$ cat src/rtl/dot_reduce.sv
`default_nettype none
// ---------------------------------------------------------------------------
// dot_reduce : sums LEN dot results, optional ReLU, saturates to int8 | rev 1.0
// ---------------------------------------------------------------------------
module dot_reduce #(
  parameter int LEN   = 4,
  parameter int ACC_W = 16
) (
  input  logic       clock,
  input  logic       reset,
  input  logic       in_valid,
  output logic       in_ready,
  input  logic [7:0] in_data,
  input  logic       relu_en,
  output logic       out_valid,
  input  logic       out_ready,
  output logic [7:0] out_data
);

  localparam int                      CNT_W = (LEN > 2) ? $clog2(LEN) : 1;
  localparam logic [CNT_W-1:0]        LAST  = CNT_W'(LEN - 1);
  localparam logic signed [ACC_W-1:0] MAX_V = ACC_W'(127);
  localparam logic signed [ACC_W-1:0] MIN_V = ACC_W'(-128);

  localparam logic [0:0] EMPTY = 1'b0;
  localparam logic [0:0] FULL  = 1'b1;

  logic [0:0]              state;
  logic [0:0]              state_nxt;
  logic signed [ACC_W-1:0] acc;
  logic [CNT_W-1:0]        cnt;
  logic signed [ACC_W-1:0] sum;
  logic signed [ACC_W-1:0] sum_relu;
  logic [7:0]              result;
  logic                    accept;
  logic                    final_acc;

  // Only a final beat can stall, and only against an unacknowledged result.
  assign in_ready  = !(out_valid && !out_ready && (cnt == LAST));
  assign accept    = in_valid && in_ready;
  assign final_acc = accept && (cnt == LAST);

  assign sum      = acc + {{(ACC_W-8){in_data[7]}}, in_data};
  assign sum_relu = (relu_en && sum < 0) ? '0 : sum;

  always_comb begin
    result = sum_relu[7:0];
    if (sum_relu > MAX_V) begin
      result = 8'h7F;
    end else if (sum_relu < MIN_V) begin
      result = 8'h80;
    end
  end

  always_ff @(posedge clock) begin
    if (reset) begin
      state <= EMPTY;
    end else begin
      state <= state_nxt;
    end
  end

  always_comb begin
    state_nxt = state;
    case (state)
      EMPTY:   if (final_acc) state_nxt = FULL;
      FULL:    if (out_ready && !final_acc) state_nxt = EMPTY;
      default: state_nxt = EMPTY;
    endcase
  end

  always_comb begin
    out_valid = (state == FULL);
  end

  always_ff @(posedge clock) begin
    if (reset) begin
      acc      <= '0;
      cnt      <= '0;
      out_data <= '0;
    end else if (final_acc) begin
      acc      <= '0;
      cnt      <= '0;
      out_data <= result;
    end else if (accept) begin
      acc <= sum;
      cnt <= cnt + CNT_W'(1);
    end
  end

endmodule
`default_nettype wire

$ cat config.mk
export PLATFORM = asap7
export DESIGN_NAME = dot_reduce
export DESIGN_NICKNAME = d
export VERILOG_FILES = /design/src/rtl/dot_reduce.sv
export SDC_FILE = /design/constraint.sdc
export NUM_CORES = 1
export LEC_CHECK = 0
export ABC_AREA = 1
export BUFFER_PORTS_ARGS = -buffer_cell BUFx2_ASAP7_75t_R
export CORE_UTILIZATION = 30
export CORNER = WC
export CTS_CLUSTER_DIAMETER = 25
export DETAILED_ROUTE_END_ITERATION = 10
export HOLD_SLACK_MARGIN = 2.0
export PLACE_DENSITY_LB_ADDON = 0.08
export REMOVE_ABC_BUFFERS = 1
export SYNTH_ARGS = -nofsm -noshare
export SYNTH_HDL_FRONTEND = slang
export SYNTH_SLANG_ARGS = --single-unit
$ cat constraint.sdc
# times in ps, capacitances in fF
create_clock -name clock -period 809 [get_ports clock]
set_input_delay 80.9 -clock clock [delete_from_list [all_inputs] [get_ports clock]]
set_output_delay 80.9 -clock clock [all_outputs]
set_load 0.5 [all_outputs]
==> summary.txt, run 1 <==
status: completed
Yosys reg bits: 27
CTS H-tree lvls: 1
hold path depth: 3
Finished Cell Area: 39.1 um2
sequential area share after synthesis: 22.0%
Crit Path Max Fanout: 7
startpoint types: register
final antenna diode count: 0
total vias in the final route: 2292
Detailed Place HPWL: 565 um
WL final: 687 um
core area: 117 um2
Crit Reg-Reg Endpoint: out_data[0]$_SDFFE_PP0P_
routability cong.: 0.517
nature of the critical path endpoint: register
Clk pin slew, worst setup/hold paths: 49 ps
post-CTS setup buffer count: 0
final core utilization: 33.3%
Post-DRT Antenna Nets: 0
Required @ worst endpoint: 875 ps
Mapped Cells: 312
reg2reg start: acc[0]$_SDFFE_PP0P_
hold_buf cts: 0
worst vdd ir: 1.26 mV
Fin Setup TNS: 0 ps
Clock Path Buffers: 2
asr flop ratio synth: 0%
Post-CTS Resized: 0
WL/cell: 1.70 um
unrepaired setup endpoints after global routing: no
critical path type: register to register
Initial DRT Pass Iterations: 2
Via density: 5.67
GRT overflow: 0
worst reg2reg path depth: 12
initial drt markers: 35
Slew Limit Fails: 0
predominant post-synthesis flop cell: DFFHQNx1
Worst Hold Launch: out_ready
fraction of final layout cells with drive strength greater than 1: 22.5%
vias in the first global route: 2266
Tmin final: 584 ps
I/O pin cnt: 23
largest net degree at the start of global routing: 18
clock skew: 5.81 ps
std cell rows: 40
register area: 7.87 um2
Worst-Skew Late Latency: 83 ps
clock root cell: BUFx4
Slew HR: 31.9%
worst hold-check path type: input port to register
most frequent cell after synthesis: INVx1
fin nets: 339
fillcell total: 616
Synth Cell Area: 35.8 um2
placed instance area: 38.3 um2
Tot Pwr: 0.121 mW
Syn Area/Cell: 0.115 um2
Area Overhead vs Synth: 9.16%
Die W: 12.9 um
static leakage: 410 nW
Vert. Die Dim: 12.9 um
total CTS buffers: 3
Least-Margin Pin Slew: 218 ps
post-synth top area share: 22.0%
drc violations: 0
Die ar.: 167 um2
final setup violation count: 0
Final Cycle Share: 72.2%
warnings from Yosys: 1
first-pass GRT wire length: 1100 um
Synth area leaders: DFFHQNx1, AOI21x1, NAND2x1
Synth cell types: 24
CTS tree: done
Worst Path Arrival: 650 ps
most area-hungry cell type in the Yosys netlist: DFFHQNx1
Port Buf Inserts: 22
total track usage: 5.26%
final hold violation count: 0
Starting Density: 30.5%
hold endpoint: out_valid$_SDFF_PP0_
Power Dens Cells: 3090 nW/um2
Synth top cells by count: INVx1, AOI21x1, NAND2x1, DFFHQNx1, AO21x1
fmax: 1710 MHz
clk sinks: 27
# Max-Cap Violations: 0
Multi-input gate area: 24.0 um2
R2R setup slack: 225 ps
-- state kept, by name (all words and copies together) (netlist names) --
name	count
out_data	8
acc	16
cnt	2
out_valid	1
-- layout by cell type (no fill, tap or decap), types with 2 or more instances in the layout --
master    count
OA211x2       7
AND3x1        3
XOR2x2       15
OA21x2        2
DFFHQNx1     27
AND2x2       11
NOR3x1        5
XNOR2x2       9
NAND2x1      33
BUFx4         3
OAI21x1      24
INVx1        56
NAND3x1       3
XNOR2x1       5
NOR2x1       25
BUFx2        23
AO21x1       26
AOI21x1      40
-- critical path, stage by stage, from the launching register on --
cell and delay (ps):
DFFHQNx1 113, NOR2x1 46, FAx1 56, INVx1 36, OAI21x1 24, AOI21x1 27, AOI21x1 37, OAI21x1 23
XOR2x2 62, NAND3x1 24, NOR3x1 63, OAI21x1 31, AOI21x1 21
-- area by class of cell --
type | instances | share of cell area (%)
Tap cell | 80 | 5.97
Clock buffer | 4 | 1.90
Sequential cell | 27 | 20.1
Timing Repair Buffer | 23 | 4.29
Inverter | 56 | 6.27
Multi-Input combinational cell | 214 | 61.4
-- layer usage --
metal / vias up / routed length (um) / global-route usage (%) / part of all wire, %
M3: 57 / 342 / 11.0 / 50
M2: 1220 / 306 / 12.3 / 45
M6: 0 / 0 / 0 / 0
M1: 1001 / - / - / -
M4: 14 / 24 / 0.986 / 3.5
M5: 0 / 14 / 1.27 / 2.0
M7: - / 0 / 0 / 0
-- worst max-delay path by stage --
stage,slack (ps),to,from
2_1_floorplan,274,out_data[0]$_SDFFE_PP0P_,acc[0]$_SDFFE_PP0P_
3_3_place_gp,198,out_data[0]$_SDFFE_PP0P_,in_data[7]
3_5_place_dp,192,out_data[6]$_SDFFE_PP0P_,in_data[7]
4_1_cts,218,out_data[6]$_SDFFE_PP0P_,acc[0]$_SDFFE_PP0P_
5_1_grt,190,out_data[4]$_SDFFE_PP0P_,acc[0]$_SDFFE_PP0P_
6_report,225,out_data[0]$_SDFFE_PP0P_,acc[0]$_SDFFE_PP0P_
-- through the flow --
step                setup WS [ps]  hold WS, ps  instances
CTS                           218         33.0        404
global route                  190         33.1        404
finish                        225         34.2        404
floorplan                     274         93.3        297
global placement              198         98.8        400
detailed placement            192         98.1        400
-- power by group --
| part | internal (mW) | leakage [nW] | total (mW) | switching [mW] |
|---|---|---|---|---|
| Combinational | 0.0236 | 322 | 0.0569 | 0.0329 |
| Sequential | 0.0346 | 73.6 | 0.0377 | 0.00301 |
| Clock | 0.0150 | 14.9 | 0.0261 | 0.0111 |
-- logic make-up (layout without fill, tap and decap cells) --
family | after synthesis | count (layout) | synth area share (%)
DFF | 27 | 27 | 22.0
buffers and inverters | 71 | 83 | 11.0
AOI/OAI and AO/OA | 101 | 101 | 30.8
and+or+nand+nor | 82 | 82 | 22.0
adders and majority gates | 1 | 1 | 0.570
xor gates and xnor gates | 30 | 30 | 13.7
Note: power is estimated with default switching activity, not from simulation.
==> inputs of run 2 (changes only) <==
- clock period: 809 -> 530 ps (I/O delays scaled with it)
==> run 2 against run 1 <==
  * Critical path depth increased by 1
  * Combinational power up 71%
  * First-iteration DRC count down 31%
  * Sequential share of layout area shrank 1.2 points
  * Design area increased by 6.5%
  * Critical endpoint unchanged
  * Register-to-register slack got worse by 210 ps
==> summary.txt, run 2 (synthesized netlist as in run 1, its figures left out) <==
Vert. Die Dim: 12.9 um (unchanged)
final core utilization: 35.5% (+2.2 points)
I/O pin cnt: 23 (unchanged)
max reg flops: 16 (unchanged)
Clk pin slew, worst setup/hold paths: 50 ps (about the same)
worst vdd ir: 1.29 mV (+2.5%)
Detailed Place HPWL: 577 um (+2.1%)
WHS: 4.06 ps (-30.1 ps)
clock share of power: 20.6% (-1.1 points)
critical path type: register to register
drc violations: 0 (unchanged)
fin nets: 367 (+8.3%)
total track usage: 5.52% (+0.26 points)
final antenna diode count: 0 (unchanged)
Port Buf Inserts: 22 (unchanged)
CTS H-tree lvls: 1 (unchanged)
core area: 117 um2 (unchanged)
clock skew: 4.66 ps (-1.15 ps)
Clock Path Buffers: 2 (unchanged)
Fin Setup TNS: 0 ps (unchanged)
first-pass GRT wire length: 1170 um (+5.5%)
part of the power in registers: 29.1% (-2.1 points)
Finished Cell Area: 41.6 um2 (+6.5%)
fmax: 1950 MHz (+14%)
Starting Density: 30.5% (unchanged)
largest net degree at the start of global routing: 18 (unchanged)
WL/cell: 1.62 um (-4.8%)
dpl ws: -13.5 ps (-205 ps)
Area Overhead vs Synth: 16.3%
static leakage: 456 nW (+11%)
fraction of final layout cells with drive strength greater than 1: 29.5% (+7.0 points)
total CTS buffers: 3 (unchanged)
worst hold-check path type: input port to register
Final Cycle Share: 96.9% (+25 points)
status: completed
Die W: 12.9 um (unchanged)
clock root cell: BUFx4
Worst Path Arrival: 577 ps (-72 ps)
Largest regs: acc x16, out_data x8, cnt x2
Via density: 5.62 (-0.97%)
Crit Path Max Fanout: 7 (unchanged)
std cell rows: 40 (unchanged)
Power Dens Cells: 4640 nW/um2 (+50%)
total vias in the final route: 2427 (+5.9%)
Die ar.: 167 um2 (unchanged)
WL final: 699 um (+1.7%)
Initial DRT Pass Iterations: 2 (unchanged)
commonest non-fill, non-tap cell in the layout: INVx1
most frequent cells in the layout: INVx1, BUFx2, AOI21x1
sw power: 0.0749 mW (+59%)
Slew Limit Fails: 0 (unchanged)
GRT overflow: 0 (unchanged)
CTS tree: done
nature of the critical path endpoint: register
Slew HR: 27.3% (-4.5 points)
vias in the first global route: 2414 (+6.5%)
setup ws final: 16.3 ps (-208 ps)
Worst-Skew Late Latency: 83 ps (about the same)
clk sinks: 27 (unchanged)
Least-Margin Pin Slew: 232 ps (+14.5 ps)
Required @ worst endpoint: 594 ps (-281 ps)
# Max-Cap Violations: 0 (unchanged)
routability cong.: 0.511 (-1.1%)
Post-DRT Antenna Nets: 0 (unchanged)
Tmin final: 514 ps (-70.6 ps)
final setup violation count: 0 (unchanged)
initial drt markers: 24 (-31%)
final hold violation count: 0 (unchanged)
Switching Share: 38.8% (-0.22 points)
register with the most flip-flops: acc
Gate power share: 50.3% (+3.2 points)
Power Internal: 0.118 mW (+61%)
placed instance area: 40.1 um2 (+4.6%)
startpoint types: register
unrepaired setup endpoints after global routing: yes
-- run 2: cell count changes in the layout (fill, tap and decap cells not counted), sizes merged --
cell  previous run  this run
BUF             27        55
-- run 2: power groups by stage --
stage	clock, mW	sequential [mW]	combinational [mW]
global placement	0	0.0583	0.0957
detailed placement	0	0.0583	0.0955
finish	0.0398	0.0563	0.0972
global route	0.0421	0.0566	0.103
CTS	0.0408	0.0563	0.0961
floorplan	0	0.0587	0.0764
-- run 2: timing repair --
action | in CTS | in global routing
pin swaps | 2 | 16
setup buffers | 3 | 4
hold buffers | 0 | 0
gates resized for setup | 0 | 3
setup endpoints to repair | 7 | 7
-- run 2: metal layers --
layer  vias up  GRT usage (%)  wire length, um
M1        1057              -                -
M2        1299           13.1              305
M3          57           11.3              348
M4          14           1.06               31
M5           0           1.29               13
M6           0              0                0
M7           -              0                0
-- run 2: layout make-up --
type | instances | area, um2
tap | 80 | 2.33
clock buffer | 4 | 0.744
inverter | 56 | 2.46
sequential | 27 | 7.87
fill | 639 | 75.6
timing repair buffer | 51 | 4.02
multi-input combinational | 214 | 24.2
-- run 2: worst max-delay path: stages, from the launching register on --
cell and delay, ps:
DFFHQNx1 100, XOR2x2 62, BUFx2 35, NOR2x2 27
AOI21x1 26, OAI21x1 26, AOI21x1 30, XOR2x2 53
OAI21x1 15, NOR2x1 21, NAND2x1 22, AOI21x1 18
BUFx6f 38, AOI21x1 19
-- run 2: stage by stage --
step	total power, mW	cells
6_report	0.193	432
5_1_grt	0.202	432
4_1_cts	0.193	428
3_5_place_dp	0.154	421
3_3_place_gp	0.154	421
2_1_floorplan	0.135	297
-- run 2: worst paths after layout --
check	start	end	slack, ps	cells past startpoint
max reg2reg	acc[6]$_SDFFE_PP0P_	out_data[0]$_SDFFE_PP0P_	16	13
max	acc[6]$_SDFFE_PP0P_	out_data[0]$_SDFFE_PP0P_	16	13
min reg2reg	out_data[7]$_SDFFE_PP0P_	out_data[7]$_SDFFE_PP0P_	95	2
min	out_ready	out_valid$_SDFF_PP0_	4	3
==> inputs of run 3 (changes only) <==
- CAP_MARGIN: not set -> 20
- PLACE_DENSITY: not set -> 0.6
- PLACE_DENSITY_LB_ADDON: 0.08 -> not set
==> run 3 against run 2 <==
  * Die area unchanged
  * First-iteration DRC count down 17%
  * Hold slack better by 2.0 ps
  * Clock-buffer cell count unchanged
  * Design area decreased by 1.6%
  * Largest power group unchanged
==> summary.txt, run 3 (synthesized netlist as in run 1, its figures left out) <==
status: completed
final antenna diode count: 0 (unchanged)
Required @ worst endpoint: 592 ps (-2 ps)
WL/cell: 1.50 um (-7.5%)
GRT M2 Usage: 10.7% (-2.3 points)
Largest regs: acc x16, out_data x8, cnt x2
worst reg2reg path depth: 14 (+1)
final core utilization: 35.0% (-0.56 points)
vias in the first global route: 2400 (-0.58%)
WL final: 636 um (-9.0%)
CP dominant cell by count: AOI21x1
worst hold-check path type: input port to register
GRT overflow: 0 (unchanged)
static leakage: 444 nW (-2.7%)
final setup violation count: 0 (unchanged)
CTS tree: done
Placed Cells: 414 (-1.7%)
drc violations: 0 (unchanged)
Die W: 12.9 um (unchanged)
nature of the critical path endpoint: register
max reg flops: 16 (unchanged)
WHS: 6.03 ps (+1.96 ps)
Crit. path cell count: 14 (+1)
first-pass GRT wire length: 1070 um (-8.4%)
startpoint types: register
M3 WL: 325 um (-6.6%)
fmax: 1910 MHz (-1.7%)
Final Cycle Share: 98.5% (+1.6 points)
# Max-Cap Violations: 0 (unchanged)
Clk pin slew, worst setup/hold paths: 49 ps (about the same)
Largest stage delay, worst path: 92 ps (-8 ps)
Vert. Die Dim: 12.9 um (unchanged)
Worst Path Buf+Inv: 2 (unchanged)
Slew HR: 30.4% (+3.0 points)
DR WL M4: 36 um (+16%)
Crit Path Max Fanout: 7 (unchanged)
critical path type: register to register
CTS H-tree lvls: 1 (unchanged)
Least-Margin Pin Slew: 223 ps (-9.74 ps)
Via density: 5.75 (+2.4%)
largest net degree at the start of global routing: 18 (unchanged)
routability cong.: 0.546 (+6.7%)
Area Overhead vs Synth: 14.5%
most frequent cells in the layout: INVx1, AOI21x1, BUFx2
clock root cell: BUFx4
total track usage: 4.88% (-0.64 points)
Die ar.: 167 um2 (unchanged)
Slew Limit Fails: 0 (unchanged)
fraction of final layout cells with drive strength greater than 1: 27.8% (-1.7 points)
total CTS buffers: 3 (unchanged)
I/O pin cnt: 23 (unchanged)
Initial DRT Pass Iterations: 2 (unchanged)
Power Dens Cells: 4630 nW/um2 (-0.25%)
M2 Wirelength: 258 um (-15%)
Non-Filler Instances: 425 (-1.6%)
Clock Path Buffers: 2 (unchanged)
crit-path cells: NOR2x1 -> FAx1 -> INVx1 -> OAI21x1 -> AOI21x1 -> AOI21x1 -> OAI21x1 -> XNOR2x1 -> NAND2x1 -> NOR2x1 -> NAND2x1 -> AOI21x1 -> BUFx6f -> AOI21x1
CP max-delay cell: DFFHQNx1
Port Buf Inserts: 22 (unchanged)
fin nets: 360 (-1.9%)
Worst Path Arrival: 584 ps (+7 ps)
clk sinks: 27 (unchanged)
M4 Track Usage GR: 1.11% (+0.048 points)
M3 global-route usage: 10.6% (-0.74 points)
core area: 117 um2 (unchanged)
unrepaired setup endpoints after global routing: yes
initial drt markers: 20 (-17%)
dpl ws: -19.6 ps (-6.05 ps)
Detailed Place HPWL: 542 um (-6.1%)
hold path depth: 3 (unchanged)
Worst-Skew Late Latency: 82 ps (about the same)
worst vdd ir: 2.13 mV (+65%)
Post-DRT Antenna Nets: 0 (unchanged)
Crit path max-delay family: compound AO/OA/AOI/OAI gates
total vias in the final route: 2445 (+0.74%)
commonest non-fill, non-tap cell in the layout: INVx1
GRT busiest layer: M2
clock skew: 5.41 ps (+0.753 ps)
hold_buf cts: 0 (unchanged)
setup ws final: 7.70 ps (-8.64 ps)
std cell rows: 40 (unchanged)
Starting Density: 30.5% (unchanged)
final hold violation count: 0 (unchanged)
Tmin final: 522 ps (+8.64 ps)
register with the most flip-flops: acc
run 3: cell types whose count changed in the layout (fill, tap and decap cells not counted):
| cell | before | now |
|---|---|---|
| BUFx2 | 46 | 40 |
| BUFx6f | 4 | 2 |
| BUFx3 | 1 | 2 |
| INVx1 | 55 | 56 |
| INVx2 | 1 | 0 |
run 3: layout make-up:
cell class / instances / area (um2)
Clock buffer: 4 / 0.744
Fill cell: 615 / 76.3
Inverter: 56 / 2.45
Multi-Input combinational cell: 214 / 24.2
Sequential cell: 27 / 7.87
Tap cell: 80 / 2.33
Timing Repair Buffer: 44 / 3.38
run 3: where the power goes:
| group | switching, mW | leakage (nW) | internal (mW) | total, mW |
|---|---|---|---|---|
| Clock | 0.0164 | 14.9 | 0.0229 | 0.0393 |
| Sequential | 0.00347 | 73.6 | 0.0528 | 0.0563 |
| Combinational | 0.0535 | 355 | 0.0404 | 0.0942 |
| Total | 0.0733 | 444 | 0.116 | 0.190 |
run 3: path summary, 6_finish.rpt:
path,slack (ps),endpoint,startpoint
max,8,out_data[3]$_SDFFE_PP0P_,acc[0]$_SDFFE_PP0P_
min,6,out_valid$_SDFF_PP0_,out_ready
max reg2reg,8,out_data[3]$_SDFFE_PP0P_,acc[0]$_SDFFE_PP0P_
min reg2reg,96,out_data[7]$_SDFFE_PP0P_,out_data[7]$_SDFFE_PP0P_
run 3: worst reg2reg max path, delay by kind of cell (launching register included):
family                     cells  stage delay, ps
AOI/OAI and AO/OA              6             158
xor gates and xnor gates       1              42
adders and majority gates      1              43
buffers and inverters          2              71
DFF                            1              92
and+or+nand+nor                4              98
run 3: timing repair:
action / in CTS / in global routing
resized for setup: 2 / 0
endpoints found under the setup margin: 7 / 7
pin swaps: 6 / 15
setup buffers: 3 / 4
run 3: layer usage:
metal	part of all wire, %	vias to the layer above
M4	5.7	15
M2	41	1329
M3	51	62
M5	2.5	0
M7	0	-
M6	0	0
M1	-	1039
run 3: through the flow:
step / area (um2) / total power, mW / TNS, ps
CTS: 40.7 / 0.190 / 0
finish: 41.0 / 0.190 / 0
global placement: 39.4 / 0.150 / -110
detailed placement: 39.4 / 0.150 / -131
floorplan: 34.3 / 0.135 / -36.0
global route: 41.0 / 0.197 / -113
